## config.mk

```make
export PLATFORM = ihp-sg13g2
export DESIGN_NAME = rtc_timekeeper
export DESIGN_NICKNAME = d
export VERILOG_FILES = /design/src/rtl/rtc_pkg.sv /design/src/rtl/rtc_prescaler.sv /design/src/rtl/rtc_timekeeper.sv
export SDC_FILE = /design/constraint.sdc
export NUM_CORES = 1
export LEC_CHECK = 0
export ABC_CLOCK_PERIOD_IN_PS = 2100
export BUFFER_PORTS_ARGS = -buffer_cell sg13g2_buf_2
export CORE_UTILIZATION = 45
export CTS_CLUSTER_SIZE = 4
export DETAILED_ROUTE_END_ITERATION = 8
export GPL_TIMING_DRIVEN = 1
export PLACE_DENSITY = 0.8
export SYNTH_ARGS = -nofsm -noshare
export SYNTH_HDL_FRONTEND = slang
export SYNTH_HIERARCHICAL = 1
export SYNTH_SLANG_ARGS = --single-unit
```

## constraint.sdc

```tcl
create_clock -name clk -period 2.1 [get_ports clk]
set_input_delay 0 -clock clk [delete_from_list [all_inputs] [get_ports clk]]
set_output_delay 0 -clock clk [all_outputs]
set_load 0.01 [all_outputs]
```

## src/rtl/rtc_pkg.sv

```systemverilog
// Shared types, digit limits and helpers for the BCD real-time clock.
// Used by rtc_prescaler and rtc_timekeeper.
package rtc_pkg;

    typedef struct packed {
        logic [3:0] h_t;
        logic [3:0] h_u;
        logic [3:0] m_t;
        logic [3:0] m_u;
        logic [3:0] s_t;
        logic [3:0] s_u;
    } rtc_time_t;

    localparam logic [3:0] UNIT_MAX = 4'd9;
    localparam logic [3:0] TENS_MAX = 4'd5;
    localparam logic [7:0] HOUR_MAX = 8'h23;
    localparam logic [2:0] WDAY_MAX = 3'd6;

    // BCD compare against 8'h23 is exact once the hour unit digit is known to be <= 9
    function automatic logic time_valid(input rtc_time_t t);
        logic [7:0] hr;
        hr = {t.h_t, t.h_u};
        return (t.s_u <= UNIT_MAX) && (t.m_u <= UNIT_MAX) && (t.h_u <= UNIT_MAX) &&
               (t.s_t <= TENS_MAX) && (t.m_t <= TENS_MAX) && (hr <= HOUR_MAX);
    endfunction

    function automatic logic [7:0] hour_to_12h(input logic [7:0] hr);
        logic [7:0] res;
        case (hr)
            8'h00:   res = 8'h12;
            8'h13:   res = 8'h01;
            8'h14:   res = 8'h02;
            8'h15:   res = 8'h03;
            8'h16:   res = 8'h04;
            8'h17:   res = 8'h05;
            8'h18:   res = 8'h06;
            8'h19:   res = 8'h07;
            8'h20:   res = 8'h08;
            8'h21:   res = 8'h09;
            8'h22:   res = 8'h10;
            8'h23:   res = 8'h11;
            default: res = hr;
        endcase
        return res;
    endfunction

endpackage

```

## src/rtl/rtc_prescaler.sv

```systemverilog
// Divides clk down to a one-cycle tick every CLK_DIV enabled cycles.
// Clear has priority; a disabled prescaler holds its count.
module rtc_prescaler
    import rtc_pkg::*;
#(
    parameter int CLK_DIV = 50_000_000
) (
    input  logic clk,
    input  logic rst,
    input  logic i_en,
    input  logic i_clr,
    output logic o_tick
);

    localparam int CW = (CLK_DIV > 1) ? $clog2(CLK_DIV) : 1;
    localparam logic [CW-1:0] LAST = CW'(CLK_DIV - 1);

    logic [CW-1:0] r_cnt;

    assign o_tick = i_en && (r_cnt == LAST);

    // Cycle counter: clear, wrap on tick, otherwise count while enabled
    always_ff @(posedge clk or posedge rst) begin
        if (rst) begin
            r_cnt <= '0;
        end else if (i_clr) begin
            r_cnt <= '0;
        end else if (o_tick) begin
            r_cnt <= '0;
        end else if (i_en) begin
            r_cnt <= r_cnt + 1'b1;
        end else begin
            r_cnt <= r_cnt;
        end
    end

endmodule

```

## src/rtl/rtc_timekeeper.sv

```systemverilog
// BCD HH:MM:SS real-time clock with validated load, 12/24 h display and N alarms.
// Optional weekday counter and per-alarm day masks when RTC_WEEKDAY_EN is defined.
module rtc_timekeeper
    import rtc_pkg::*;
#(
    parameter int CLK_DIV = 50_000_000,
    parameter int N_ALARM = 2
) (
    input  logic                   clk,
    input  logic                   rst,
    input  logic                   tick_en,
    input  logic                   mode_12h,
    input  logic                   set_valid,
    input  logic [23:0]            set_time,
    output logic                   set_err,
    input  logic [N_ALARM-1:0]     alarm_en,
    input  logic [16*N_ALARM-1:0]  alarm_time,
    input  logic [N_ALARM-1:0]     alarm_ack,
    output logic [N_ALARM-1:0]     alarm_out,
    output logic [23:0]            time_bcd,
    output logic [23:0]            disp_bcd,
    output logic                   pm,
    output logic                   sec_tick,
    output logic                   day_wrap
`ifdef RTC_WEEKDAY_EN
    ,
    input  logic [2:0]             set_weekday,
    output logic [2:0]             weekday,
    input  logic [7*N_ALARM-1:0]   alarm_day_mask
`endif
);

    rtc_time_t          r_time;
    rtc_time_t          w_set;
    rtc_time_t          w_inc;
    rtc_time_t          w_next;
    logic               w_tick;
    logic               w_load_ok;
    logic               w_load_bad;
    logic               w_adv;
    logic               w_upd;
    logic               w_c_su;
    logic               w_c_st;
    logic               w_c_mu;
    logic               w_c_mt;
    logic               w_wrap;
    logic [7:0]         w_hour;
    logic [7:0]         w_disp_hr;
    logic [N_ALARM-1:0] w_trig;

    assign w_set  = rtc_time_t'(set_time);
    assign w_hour = {r_time.h_t, r_time.h_u};

`ifdef RTC_WEEKDAY_EN
    logic [2:0] r_wday;
    logic [2:0] w_wday_next;

    assign w_load_ok = set_valid && time_valid(w_set) && (set_weekday <= WDAY_MAX);
`else
    assign w_load_ok = set_valid && time_valid(w_set);
`endif

    assign w_load_bad = set_valid && !w_load_ok;
    // A load strobe, accepted or not, owns the cycle; a coinciding tick is dropped
    assign w_adv      = w_tick && !set_valid;
    assign w_upd      = w_load_ok || w_adv;

    rtc_prescaler #(
        .CLK_DIV (CLK_DIV)
    ) u_prescaler (
        .clk    (clk),
        .rst    (rst),
        .i_en   (tick_en),
        .i_clr  (w_load_ok),
        .o_tick (w_tick)
    );

    assign w_c_su = (r_time.s_u == UNIT_MAX);
    assign w_c_st = w_c_su && (r_time.s_t == TENS_MAX);
    assign w_c_mu = w_c_st && (r_time.m_u == UNIT_MAX);
    assign w_c_mt = w_c_mu && (r_time.m_t == TENS_MAX);
    assign w_wrap = w_c_mt && (w_hour == HOUR_MAX);

    // Ripple-carry BCD increment of the current time by one second
    always_comb begin
        w_inc     = r_time;
        w_inc.s_u = w_c_su ? 4'd0 : r_time.s_u + 4'd1;
        w_inc.s_t = w_c_st ? 4'd0 : (w_c_su ? r_time.s_t + 4'd1 : r_time.s_t);
        w_inc.m_u = w_c_mu ? 4'd0 : (w_c_st ? r_time.m_u + 4'd1 : r_time.m_u);
        w_inc.m_t = w_c_mt ? 4'd0 : (w_c_mu ? r_time.m_t + 4'd1 : r_time.m_t);
        if (w_wrap) begin
            w_inc.h_t = 4'd0;
            w_inc.h_u = 4'd0;
        end else if (w_c_mt && (r_time.h_u == UNIT_MAX)) begin
            w_inc.h_t = r_time.h_t + 4'd1;
            w_inc.h_u = 4'd0;
        end else if (w_c_mt) begin
            w_inc.h_t = r_time.h_t;
            w_inc.h_u = r_time.h_u + 4'd1;
        end else begin
            w_inc.h_t = r_time.h_t;
            w_inc.h_u = r_time.h_u;
        end
    end

    // Next time value: accepted load, then second increment, else hold
    always_comb begin
        w_next = r_time;
        if (w_load_ok) begin
            w_next = w_set;
        end else if (w_adv) begin
            w_next = w_inc;
        end else begin
            w_next = r_time;
        end
    end

    // Time register and its one-cycle status pulses
    always_ff @(posedge clk or posedge rst) begin
        if (rst) begin
            r_time   <= '0;
            set_err  <= 1'b0;
            sec_tick <= 1'b0;
            day_wrap <= 1'b0;
        end else begin
            r_time   <= w_next;
            set_err  <= w_load_bad;
            sec_tick <= w_adv;
            day_wrap <= w_adv && w_wrap;
        end
    end

`ifdef RTC_WEEKDAY_EN
    // Weekday follows a load, otherwise advances on the midnight wrap
    always_comb begin
        w_wday_next = r_wday;
        if (w_load_ok) begin
            w_wday_next = set_weekday;
        end else if (w_adv && w_wrap) begin
            w_wday_next = (r_wday == WDAY_MAX) ? 3'd0 : r_wday + 3'd1;
        end else begin
            w_wday_next = r_wday;
        end
    end

    // Weekday register
    always_ff @(posedge clk or posedge rst) begin
        if (rst) begin
            r_wday <= 3'd0;
        end else begin
            r_wday <= w_wday_next;
        end
    end

    assign weekday = r_wday;
`endif

    for (genvar gi = 0; gi < N_ALARM; gi++) begin : g_alarm
        logic [15:0] w_at;
        logic        w_day_ok;

        assign w_at = alarm_time[16*gi +: 16];
`ifdef RTC_WEEKDAY_EN
        logic [7:0] w_mask;
        assign w_mask   = {1'b0, alarm_day_mask[7*gi +: 7]};
        assign w_day_ok = w_mask[w_wday_next];
`else
        assign w_day_ok = 1'b1;
`endif
        // Seconds are 00 only on the first update of a minute, so this fires once per minute
        assign w_trig[gi] = w_upd && alarm_en[gi] && w_day_ok &&
                            ({w_next.s_t, w_next.s_u} == 8'h00) &&
                            ({w_next.h_t, w_next.h_u, w_next.m_t, w_next.m_u} == w_at);
    end

    // Alarm flags: trigger beats ack; disable clears and blocks
    always_ff @(posedge clk or posedge rst) begin
        if (rst) begin
            alarm_out <= '0;
        end else begin
            alarm_out <= w_trig | (alarm_out & alarm_en & ~alarm_ack);
        end
    end

    assign w_disp_hr = mode_12h ? hour_to_12h(w_hour) : w_hour;
    assign time_bcd  = r_time;
    assign disp_bcd  = {w_disp_hr, r_time.m_t, r_time.m_u, r_time.s_t, r_time.s_u};
    assign pm        = (w_hour >= 8'h12);

endmodule

```

Word level (Yosys, flattened, before mapping)

Index checks and enable logic that the tools add are counted.

Register bits: 55
Bits of input ports: 65

Reductions and logical operators: 27
Bitwise logic cells: 4
$lt $le $gt $ge: 7
Add/sub/neg operators: 7
Eq/ne operators: 19
Mux-type cells: 17

Operators by type and width:

| kind                                                                                 | number |
|---|---|
| 8-bit case mux with 12 select lines                                                  | 1 |
| 26-bit two-way mux                                                                   | 3 |
| 8-bit by 5-bit equality test with 1-bit output (second input constant)               | 7 |
| 24-bit two-way mux                                                                   | 2 |
| 16-bit equality test                                                                 | 2 |
| 8-bit by 6-bit equality test with 1-bit output (second input constant)               | 4 |
| 4-bit two-way mux                                                                    | 8 |
| 26-bit by 1-bit adder with 26-bit output (second input constant)                     | 1 |
| 26-bit equality test (second input constant)                                         | 1 |
| 4-bit by 1-bit adder with 4-bit output (second input constant)                       | 6 |
| 8-bit two-way mux                                                                    | 3 |
| 1-bit logical AND                                                                    | 21 |
| 8-bit logical NOT                                                                    | 2 |
| 4-bit equality test (second input constant)                                          | 3 |
| 4-bit <= comparator (second input constant)                                          | 3 |
| 4-bit by 3-bit equality test with 1-bit output (second input constant)               | 2 |
| 8-bit by 5-bit greater-or-equal comparator with 1-bit output (second input constant) | 1 |
| 4-bit by 3-bit <= comparator with 1-bit output (second input constant)               | 2 |
| 8-bit by 6-bit <= comparator with 1-bit output (second input constant)               | 1 |
| 2-bit bitwise AND                                                                    | 2 |
| 3-bit nonzero test                                                                   | 1 |
| 1-bit logical NOT                                                                    | 2 |
| 2-bit inverter                                                                       | 1 |
| 2-bit OR                                                                             | 1 |
| 1-bit logical OR                                                                     | 1 |

Depth between registers and ports, before layout

Gate-level depths: netlist of the first run.

Word-level depth: 13
Depth in mapped cells: 15
Gate-level depth less buffers: 14

By module

The synthesis of the first run kept the hierarchy.

By module, submodules not included:

| module         | area an instance (µm²) | cells an instance | times used |
|---|---|---|---|
| rtc_timekeeper | 4820.5                 | 370               | 1 |
| rtc_prescaler  | 2788.5                 | 175               | 1 |

Least setup slack after synthesis of the first run

No wires, ideal clock.

Path kind: reg-to-reg
Start: register u_prescaler.r_cnt[1]
End: register alarm_out[1]
Buffers on the path: 1
Arrival time: 2.084 ns
Setup slack: -0.101 ns
Required time: 1.983 ns
Stages on the path, launching flop included: 16
Period minus slack after synthesis: 2.201 ns
Setup time: 0.117 ns
Path through: dfrbpq_1 -> nand4_1 -> nor4_2 -> nand4_1 -> inv_1 -> nand2b_1 -> inv_1 -> buf_4 -> and2_1 -> nand4_1 -> xnor2_1 -> nand4_1 -> a22oi_1 -> nand4_1 -> nor4_1 -> a21o_1

Cells in the longest elaborated chain, start to end: 9
Elaborated cells on any way between the ends: 12

RTL lines:

| item                   | line                  | source |
|---|---|---|
| from (decl)            | rtc_prescaler.sv:18   | `logic [CW-1:0] r_cnt;` |
| from (signal assigned) | rtc_prescaler.sv:31   | `r_cnt <= r_cnt + 1'b1;` |
| from (signal assigned) | rtc_prescaler.sv:33   | `r_cnt <= r_cnt;` |
| 26-bit equality test * | rtc_prescaler.sv:20   | `assign o_tick = i_en && (r_cnt == LAST);` |
| 1-bit logical AND *    | rtc_prescaler.sv:20   |  |
| via w_tick             | rtc_timekeeper.sv:37  | `logic w_tick;` |
| 1-bit logical AND *    | rtc_timekeeper.sv:65  | `assign w_adv = w_tick && !set_valid;` |
| via w_adv              | rtc_timekeeper.sv:40  | `logic w_adv;` |
| 24-bit two-way mux     | rtc_timekeeper.sv:111 | `end else if (w_adv) begin` |
| 24-bit two-way mux     | rtc_timekeeper.sv:109 | `if (w_load_ok) begin` |
| 8-bit logical NOT      | rtc_timekeeper.sv:172 | `({w_next.s_t, w_next.s_u} == 8'h00) &&` |
| 1-bit logical AND      | rtc_timekeeper.sv:171 | `assign w_trig[gi] = w_upd && alarm_en[gi] && w_day_ok &&` |
| 1-bit logical AND *    | rtc_timekeeper.sv:172 |  |
| 2-bit OR *             | rtc_timekeeper.sv:181 | `alarm_out <= w_trig \| (alarm_out & alarm_en & ~alarm_ack);` |
| to (signal assigned)   | rtc_timekeeper.sv:181 |  |
| to (decl)              | rtc_timekeeper.sv:19  | `output logic [N_ALARM-1:0] alarm_out,` |

Mark *: on every way through the listed nets, which the timed path passes. The rest lies on a longest branch.
A chain may end at the register's enable or synchronous reset.

==> results of run 1 <==
-- path summary, 6_finish.rpt --
| path | from | end | slack [ps] | cells after the start |
|---|---|---|---|---|
| worst max-delay path | u_prescaler/r_cnt[3]$_DFFE_PP0P_ | alarm_out[0]$_DFF_PP0_ | -240 | 17 |
| worst min-delay path | alarm_en[1] | alarm_out[1]$_DFF_PP0_ | 40 | 4 |
| worst max register to register | u_prescaler/r_cnt[3]$_DFFE_PP0P_ | alarm_out[0]$_DFF_PP0_ | -240 | 17 |
| worst min register to register | u_prescaler/r_cnt[25]$_DFFE_PP0P_ | u_prescaler/r_cnt[25]$_DFFE_PP0P_ | 340 | 2 |
| max in group asynchronous | rst | u_prescaler/r_cnt[20]$_DFFE_PP0P_ | 1090 | 5 |
| min in group asynchronous | rst | disp_bcd[1]$_DFF_PP0_ | 390 | 3 |
-- state kept, by name, summed over array words and instances (netlist names) --
signal	flops
alarm_out	2
set_err	1
disp_bcd	16
sec_tick	1
day_wrap	1
u_prescaler/r_cnt	26
time_bcd	8
-- power groups by stage --
| stage | Sequential, mW | Combinational [mW] | Clock, mW |
|---|---|---|---|
| final | 1.64 | 0.624 | 0.434 |
| after global routing | 1.65 | 0.683 | 0.485 |
| after CTS | 1.64 | 0.608 | 0.445 |
| after detailed placement | 1.66 | 0.583 | 0 |
| after global placement | 1.65 | 0.566 | 0 |
| after floorplan | 1.67 | 0.328 | 0 |
-- critical path, cell delays in order (launching register included) --
cell and delay, ps:
dfrbpq_1 200, nand4_1 130, buf_2 120, nor4_2 130
nand4_1 170, inv_1 90, nand2b_2 80, buf_2 100
nor2_2 80, nand4_1 130, xor2_1 120, a221oi_1 150
buf_2 140, buf_2 90, xor2_1 90, nor4_1 120
nand4_1 150, o21ai_1 140
-- area by class of cell --
class | instances | area, µm² | share of cell area [%]
multi-input cells | 412 | 4390 | 45.3
flip-flops and latches | 55 | 2700 | 27.9
repair buffers | 251 | 2220 | 22.9
inverters | 35 | 198 | 2.04
clock buffers | 15 | 174 | 1.80
clock inverters | 1 | 5.44 | 0.0562
-- kinds of logic after synthesis --
kind of cell    synth area share, %
compound gates                 9.86
xor+xnor                       10.9
buf+inv                        7.99
flops                          35.4
mux                            1.43
simple gates                   34.4
-- layout by cell type (no fill, tap or decap), types with 7 or more instances in the layout --
master	count
a22oi_1	16
dfrbpq_1	53
nand2_1	39
buf_4	9
nand3b_1	10
nand4_1	35
o21ai_1	27
nor3_1	19
nand3_1	28
nor2_1	52
nor2b_1	19
xor2_1	27
buf_1	113
a21oi_1	18
nor4_2	7
xnor2_1	30
buf_2	126
dlygate4sd3_1	17
and4_1	11
and2_1	10
nand2b_1	8
inv_1	34
-- metal layers --
layer,vias to the layer above,routed length (µm),global-route usage [%]
Metal3,255,7720,13.3
Metal1,2376,-,-
Metal4,4,1540,0.457
Metal2,2204,10500,26.0
Metal5,-,14,0
-- per-stage QoR --
step | std cells | hold WS, ps
floorplan | 545 | 69.4
global placement | 718 | 170
detailed placement | 718 | 180
CTS | 758 | 3.84
global route | 769 | 14.8
finish | 769 | 43.5
-- timing repair --
action / 4_1_cts / 5_1_grt
pin swaps: 7 / 18
endpoints found under the setup margin: 2 / 4
resized for setup: 2 / 10
hold buffers: 16 / 1
hold endpoints to repair: 14 / 1
setup buffers: 8 / 11
==> impl_results.md, run 1 <==
- H-tree levels: 3
- Worst slew pin tran: roughly 350 ps
- Crit Path Category: flip-flop to flip-flop
- Clock buffer depth: 2
- Final net count: 829
- Max Freq: roughly 0.43 GHz
- Peak supply drop: around 3.7 mV
- Netlist Area Pre-Place: 0.00761 mm²
- Initial antenna violation count: 0
- Commonest cells post-synth: 55 x dfrbpq_1, 54 x nor2_1, 40 x nand2_1, 35 x nand4_1, 34 x inv_1
- Die Area: about 0.027 mm²
- TritonCTS clock tree: built
- Combinational cell fraction of total power: 23.1%
- Synth area leaders: dfrbpq_1 35%, xnor2_1 5.7%, nor2_1 5.2%
- Outcome: finished, violations left
- Drc violations: 0
- Post-Syn Instances: approximately 550
- CORE AREA: 0.0167 mm²
- Drt wl/cell: approximately 26 µm
- Row count: 34
- Initial DRT Pass Iterations: 4
- Area delta synth->final: 27.3%
- Ratio of cells with drive above 1 in the final layout: around 22%
- Slew Viols, Final: 0
- Diodes inserted: 0
- Area leader, netlist: dfrbpq_1
- Final Skew: ~9.7 ps
- I/O Buffers: around 120
- Avg Cell Area, Syn: 14.0 µm²
- Root buf cell: buf_4
- Clock Sinks: 55
- Post-DP HPWL: about 16000 µm
- Vias in the first global route: 4571
- Crit path required time: between 2000 and 2500 ps
- DP Area: 0.00903 mm²
- Net Count, Synth: about 600
- Synth warnings: 4
- Largest net degree at the start of global routing: 9
- Switch share: 23.7%
- Clock-pin slew on the worst setup and hold paths: about 60 ps
- Primary FF master, synth: dfrbpq_1
- Layout fillers: ~890
- Period Utilization, post-route: 112%
- Synth top area share: approximately 35%
- Max FO, Critical Path: 4
- Routability cong.: 0.543
- Remaining Overflow, GRT: 0
- Crit path capture type: flip-flop
- Starting Density: between 40% and 50%
- DRT antenna net count: 0
- Overall Power: roughly 2.7 mW
- Rel. slew slack: between 80% and 90%
- Iter 0 DRT Violations: ~470
- Min Tclk post-route: roughly 2300 ps
- Tapcells inserted: 0
- Worst skew pair latency: around 240 ps
- Fin Setup TNS: -416 ps
- Max-fanout violation count: 0
- Sequential Power Share: around three fifths
- Die W: about 170 µm
- DP Worst Slack: -235 ps
- First-pass GRT wire length: roughly 30000 µm
- Vias per cell: ~6.3
- Clk network pwr share: between 10% and 20%
- Max-cap viol count: 0
- Top-count cell post-synth: dfrbpq_1
- Vias post-DR: between 4k and 5k
- Failing checks: setup timing
- Arrival @ worst endpoint: roughly 2400 ps
- Fin util: between 50% and 60%
- Sw power: 0.640 mW
- Hold Crit Class: input pin to flip-flop
- Die Ht: 165 µm
- I/O pin cnt: about 120
- Leak: approximately 500 nW
- DRT Wirelength: about 20000 µm
- Tot GR Track Use: 9.58%
- Pint: 2.06 mW
- Yosys reg bits: 55
- Cell area after layout: approximately 0.0097 mm²
- Unique masters post-synth: 37
- Final worst slack: -243 ps
- CTS Buf Count: 9
- Final setup fails: 2
- Register area share after synthesis: a little over a third
- Pwr dens: 279 mW/mm²
- Startpoint Class: flip-flop
- Fin. Hold Viols: 0
- RSZ-0062 raised after global routing: yes
Power figures use the tool's default switching activity.
==> run 2: changes to the inputs <==
--- a/config.mk
+++ b/config.mk
@@ -5,13 +5,13 @@
 export SDC_FILE = /design/constraint.sdc
 export NUM_CORES = 1
 export LEC_CHECK = 0
-export ABC_CLOCK_PERIOD_IN_PS = 2100
+export ABC_CLOCK_PERIOD_IN_PS = 2700
 export BUFFER_PORTS_ARGS = -buffer_cell sg13g2_buf_2
 export CORE_UTILIZATION = 45
 export CTS_CLUSTER_SIZE = 4
 export DETAILED_ROUTE_END_ITERATION = 8
 export GPL_TIMING_DRIVEN = 1
-export PLACE_DENSITY = 0.8
+export PLACE_DENSITY = 0.77
 export SYNTH_ARGS = -nofsm -noshare
 export SYNTH_HDL_FRONTEND = slang
 export SYNTH_HIERARCHICAL = 1
==> constraint.sdc (replaced) <==
create_clock -name clk -period 2.7 [get_ports clk]
set_input_delay 0 -clock clk [delete_from_list [all_inputs] [get_ports clk]]
set_output_delay 0 -clock clk [all_outputs]
set_load 0.01 [all_outputs]
==> impl_results.md, run 2 (same netlist as run 1, synthesis figures left out) <==
- Die Area: 0.0272 mm² (unchanged)
- Vias post-DR: 4455 (-7.9%)
- Vias in the first global route: 4290 (-6.1%)
- Max-fanout violation count: 0 (unchanged)
- Critical path cell sequence: or4_1, nor4_2, nand4_1, inv_1, nand2b_2, nor2_2, nand4_1, xor2_1, a221oi_1, nand2_1, a221oi_1, and4_1, a21o_1
- Highest-count cells in the layout ignoring fill and taps: 119 x buf_2, 55 x dfrbpq_1, 53 x nor2_1
- Fin Setup TNS: 0 ps (+416 ps)
- Vias per cell: 6.44 (+2.3%)
- Slew Viols, Final: 0 (unchanged)
- Fin. Hold Viols: 0 (unchanged)
- Routability cong.: 0.522 (-3.9%)
- Final Skew: 9.47 ps (-0.262 ps)
- Largest Register: u_prescaler/r_cnt
- CORE AREA: 0.0167 mm² (unchanged)
- Initial antenna violation count: 0 (unchanged)
- Hold Crit Class: input pin to flip-flop
- Worst setup startpoint: u_prescaler/r_cnt[9]$_DFFE_PP0P_
- Metal2 WL: 10100 µm (-3.4%)
- I/O Buffers: 118 (unchanged)
- Max reg flops: 26 (unchanged)
- Die Ht: 165 µm (unchanged)
- Clock-pin slew on the worst setup and hold paths: 50 ps (about the same)
- Worst skew pair latency: 240 ps (about the same)
- Crit path buf inv count: 1 (-4)
- Final setup fails: 0 (-2)
- Multi-input logic area: 0.00435 mm² (-0.74%)
- Outcome: completed
- Final net count: 758 (-8.6%)
- Combinational cell fraction of total power: 20.5% (-2.6 points)
- Max Freq: 0.409 GHz (-4.1%)
- Pwr dens: 222 mW/mm² (-20%)
- Area delta synth->final: 19.0%
- Row count: 34 (unchanged)
- I/O pin cnt: 119 (unchanged)
- Sequential cell area: 0.00269 mm² (-0.13%)
- Routed wl Metal3: 7540 µm (-2.3%)
- Max incr delay on CP: 390 ps (+190 ps)
- Ratio of cells with drive above 1 in the final layout: 21.8% (+0.10 points)
- TritonCTS clock tree: built
- Largest net degree at the start of global routing: 9 (unchanged)
- Starting Density: 45.7% (unchanged)
- H-tree levels: 3 (unchanged)
- Post-DP HPWL: 15100 µm (-4.3%)
- Metal4 wire len: 944 µm (-39%)
- Remaining Overflow, GRT: 0 (unchanged)
- Sequential Power Share: 64.6% (+3.8 points)
- Crit Path Category: flip-flop to flip-flop
- Drc violations: 0 (unchanged)
- Arrival @ worst endpoint: 2560 ps (+120 ps)
- Startpoint Class: flip-flop
- Crit path capture type: flip-flop
- Max-cap viol count: 0 (unchanged)
- Crit path max-delay cell type: a221oi_1
- R2r startpoint: u_prescaler/r_cnt[9]$_DFFE_PP0P_
- Final worst slack: 257 ps (+500 ps)
- Tot GR Track Use: 9.01% (-0.57 points)
- Initial DRT Pass Iterations: 5 (+1)
- Commonest non-fill, non-tap cell in the layout: buf_2
- Sw power: 0.464 mW (-27%)
- Clock buffer depth: 2 (unchanged)
- Rel. slew slack: 82.8% (-3.3 points)
- Layout fillers: 975 (+9.7%)
- Crit path required time: 2820 ps (+620 ps)
- DRT antenna net count: 0 (unchanged)
- Root buf cell: buf_4
- CTS Buf Count: 9 (unchanged)
- DRT Wirelength: 18700 µm (-5.5%)
- Clock Sinks: 55 (unchanged)
- Max FO, Critical Path: 6 (+2)
- Hold Startpoint: set_time[9]
- Period Utilization, post-route: 90.5% (-21 points)
- First-pass GRT wire length: 28100 µm (-6.6%)
- DP Worst Slack: 17.8 ps (+253 ps)
- Min Tclk post-route: 2440 ps (+100 ps)
- Leak: 515 nW (+4.0%)
- Diodes inserted: 0 (unchanged)
- Switch share: 23.1% (-0.61 points)
- Pint: 1.55 mW (-25%)
- Clk network pwr share: 14.9% (-1.2 points)
- Drt wl/cell: 27.0 µm (+5.0%)
- Die W: 165 µm (unchanged)
- Tapcells inserted: 0 (unchanged)
- Worst slew pin tran: 432 ps (+81.6 ps)
- Iter 0 DRT Violations: 342 (-27%)
- RSZ-0062 raised after global routing: no
- Critical path's top delay family: simple AND/OR/NAND/NOR gates
- Peak supply drop: 3.84 mV (+3.9%)
==> run 2: layer usage <==
layer | share of wire, % | vias up | GRT usage [%]
Metal1 | - | 2219 | -
Metal2 | 54 | 2069 | 24.4
Metal3 | 40 | 165 | 12.6
Metal5 | 0.25 | - | 0.0800
Metal4 | 5.1 | 2 | 0.321
==> run 2: power groups by stage <==
stage               logic (mW)  clock network (mW)  registers, mW
floorplan                0.254                   0           1.30
global placement         0.382                   0           1.31
detailed placement       0.391                   0           1.31
CTS                      0.406               0.308           1.30
global route             0.453               0.337           1.31
finish                   0.412               0.300           1.30
==> run 2: layout make-up <==
cell class | count | share of cell area [%]
Sequential cell | 55 | 29.8
Inverter | 35 | 2.14
Clock inverter | 1 | 0.0601
Timing Repair Buffer | 180 | 18.5
Multi-Input combinational cell | 412 | 48.1
Clock buffer | 9 | 1.44
==> run 2: stage by stage <==
stage | instances | hold slack, ps | instance area, µm² | utilization [%] | power, mW
finish | 692 | 30.6 | 9060 | 54.4 | 2.01
global route | 692 | 20.4 | 9060 | 54.4 | 2.10
CTS | 684 | 3.84 | 8950 | 53.7 | 2.01
detailed placement | 658 | 186 | 8540 | 51.3 | 1.71
global placement | 658 | 176 | 8540 | 51.3 | 1.69
floorplan | 545 | 69.4 | 7610 | - | 1.55
==> run 2: repair_timing <==
action,CTS,global route
endpoints found under the setup margin,1,2
hold endpoints to repair,13,1
hold buffers,16,1
pin swaps,0,5
resized for setup,1,7
setup buffers,0,7
==> run 2: path summary, 6_finish.rpt <==
check | end | slack (ps) | cells past startpoint
max in group asynchronous | u_prescaler/r_cnt[4]$_DFFE_PP0P_ | 2040 | 4
setup / recovery | alarm_out[1]$_DFF_PP0_ | 260 | 13
min in group asynchronous | disp_bcd[5]$_DFF_PP0_ | 150 | 2
hold / removal | disp_bcd[9]$_DFF_PP0_ | 30 | 2
hold reg to reg | u_prescaler/r_cnt[22]$_DFFE_PP0P_ | 320 | 2
setup reg to reg | alarm_out[1]$_DFF_PP0_ | 260 | 13
==> run 3: changes to the inputs <==
--- a/config.mk
+++ b/config.mk
@@ -12,7 +12,9 @@
 export DETAILED_ROUTE_END_ITERATION = 8
 export GPL_TIMING_DRIVEN = 1
 export PLACE_DENSITY = 0.77
+export RECOVER_POWER = 50
 export SYNTH_ARGS = -nofsm -noshare
 export SYNTH_HDL_FRONTEND = slang
 export SYNTH_HIERARCHICAL = 1
 export SYNTH_SLANG_ARGS = --single-unit
+export TNS_END_PERCENT = 100
==> impl_results.md, run 3 (same netlist as run 1, synthesis figures left out) <==
- Outcome: completed
- CORE AREA: 0.0167 mm² (unchanged)
- GRT busiest layer: Metal2
- Hold Path Cell Cnt: 2 (unchanged)
- Largest net degree at the start of global routing: 9 (unchanged)
- I/O Buffers: 118 (unchanged)
- Min Tclk post-route: 2450 ps (+8.47 ps)
- Rel. slew slack: 82.7% (about the same)
- Worst slew pin tran: 434 ps (+1.57 ps)
- Final net count: 758 (unchanged)
- Tot GR Track Use: 9.01% (unchanged)
- Hold Startpoint: set_time[9]
- RSZ-0062 raised after global routing: no
- Final Non-Filler Cells: 692 (unchanged)
- Clock buffer depth: 2 (unchanged)
- Final worst slack: 248 ps (-8.47 ps)
- Drt wl/cell: 26.9 µm (-0.28%)
- Worst setup startpoint: u_prescaler/r_cnt[11]$_DFFE_PP0P_
- Peak supply drop: 3.84 mV (about the same)
- Metal4 Usage GRT: 0.321% (unchanged)
- Die Area: 0.0272 mm² (unchanged)
- Crit path required time: 2820 ps (about the same)
- DRT Wirelength: 18600 µm (-0.28%)
- R2R depth: 13 (unchanged)
- Fin. Hold Viols: 0 (unchanged)
- TritonCTS clock tree: built
- Diodes inserted: 0 (unchanged)
- Final setup fails: 0 (unchanged)
- Max-fanout violation count: 0 (unchanged)
- Row count: 34 (unchanged)
- Remaining Overflow, GRT: 0 (unchanged)
- Commonest non-fill, non-tap cell in the layout: buf_2
- Fin Setup TNS: 0 ps (unchanged)
- Iter 0 DRT Violations: 329 (-3.8%)
- Final Skew: 9.93 ps (+0.460 ps)
- First-pass GRT wire length: 28100 µm (unchanged)
- Crit Path Category: flip-flop to flip-flop
- Arrival @ worst endpoint: 2580 ps (+20 ps)
- Fin util: 54.0% (-0.37 points)
- Period Utilization, post-route: 90.8% (+0.31 points)
- Drc violations: 0 (unchanged)
- Area delta synth->final: 18.2%
- Startpoint Class: flip-flop
- Max-cap viol count: 0 (unchanged)
- Max reg flops: 26 (unchanged)
- H-tree levels: 3 (unchanged)
- Leak: 515 nW (-0.15%)
- Worst skew pair latency: 240 ps (about the same)
- Clock-pin slew on the worst setup and hold paths: 50 ps (about the same)
- Largest Register: u_prescaler/r_cnt
- Crit path capture type: flip-flop
- R2r startpoint: u_prescaler/r_cnt[11]$_DFFE_PP0P_
- Vias post-DR: 4410 (-1.0%)
- Post-DP HPWL: 15100 µm (unchanged)
- Overall Power: 2.00 mW (-0.32%)
- DRT antenna net count: 0 (unchanged)
- Tapcells inserted: 0 (unchanged)
- Clock Sinks: 55 (unchanged)
- Max FO, Critical Path: 6 (unchanged)
- Max Freq: 0.408 GHz (-0.35%)
- Routability cong.: 0.522 (unchanged)
- DP Worst Slack: 17.8 ps (unchanged)
- Die W: 165 µm (unchanged)
- Initial antenna violation count: 0 (unchanged)
- Die Ht: 165 µm (unchanged)
- I/O pin cnt: 119 (unchanged)
- Vias in the first global route: 4290 (unchanged)
- CTS Buf Count: 9 (unchanged)
- Vias per cell: 6.37 (-1.0%)
- Root buf cell: buf_4
- Ratio of cells with drive above 1 in the final layout: 16.9% (-4.9 points)
- Starting Density: 45.7% (unchanged)
- Highest-count cells in the layout ignoring fill and taps: 85 x buf_2, 78 x buf_1, 55 x dfrbpq_1
- Pwr dens: 223 mW/mm² (+0.37%)
- Placed insts: 658 (unchanged)
- Initial DRT Pass Iterations: 4 (-1)
- Grt Metal2 use: 24.4% (unchanged)
- Hold Crit Class: input pin to flip-flop
- Slew Viols, Final: 0 (unchanged)
- Grt Metal3 use: 12.6% (unchanged)
-- run 3: report_power, final --
| part | internal (mW) | switching, mW | total [mW] |
|---|---|---|---|
| clock | 0.124 | 0.177 | 0.301 |
| sequential | 1.22 | 0.0754 | 1.30 |
| combinational | 0.191 | 0.214 | 0.404 |
-- run 3: stage by stage --
step | hold slack, ps | area, µm²
global placement | 176 | 8540
CTS | 3.84 | 8950
detailed placement | 186 | 8540
global route | 20.4 | 8990
floorplan | 69.4 | 7610
finish | 27.3 | 8990
-- run 3: repair_timing --
action | in CTS | in global routing
resized for setup | 1 | 7
hold endpoints to repair | 13 | 1
hold buffers | 16 | 1
setup endpoints to repair | 1 | 2
setup buffers | 0 | 7
pin swaps | 0 | 5
-- run 3: final timing paths --
kind,end,slack (ps)
max,alarm_out[1]$_DFF_PP0_,250
min,disp_bcd[9]$_DFF_PP0_,30
max reg2reg,alarm_out[1]$_DFF_PP0_,250
min reg2reg,u_prescaler/r_cnt[22]$_DFFE_PP0P_,320
max in group asynchronous,u_prescaler/r_cnt[4]$_DFFE_PP0P_,2020
min in group asynchronous,disp_bcd[5]$_DFF_PP0_,160
-- run 3: critical path, stage by stage, from the launching register on --
cell and delay, ps:
dfrbpq_1 220, or4_1 210, nor4_2 150, nand4_1 170
inv_1 100, nand2b_2 120, nor2_2 90, nand4_1 150
xor2_1 130, a221oi_1 390, nand2_1 130, a221oi_1 180
and4_1 190, a21o_1 100
-- run 3: cell type report --
cell class / count / area, µm²
inverter: 35 / 194
fill: 993 / 7660
multi-input combinational: 412 / 4350
clock buffer: 9 / 131
clock inverter: 1 / 5.44
timing repair buffer: 180 / 1610
sequential: 55 / 2690
-- run 3: per-layer routing --
metal,vias up,routed length (µm)
Metal5,-,53
Metal4,5,956
Metal3,155,7550
Metal2,2031,10000
Metal1,2219,-
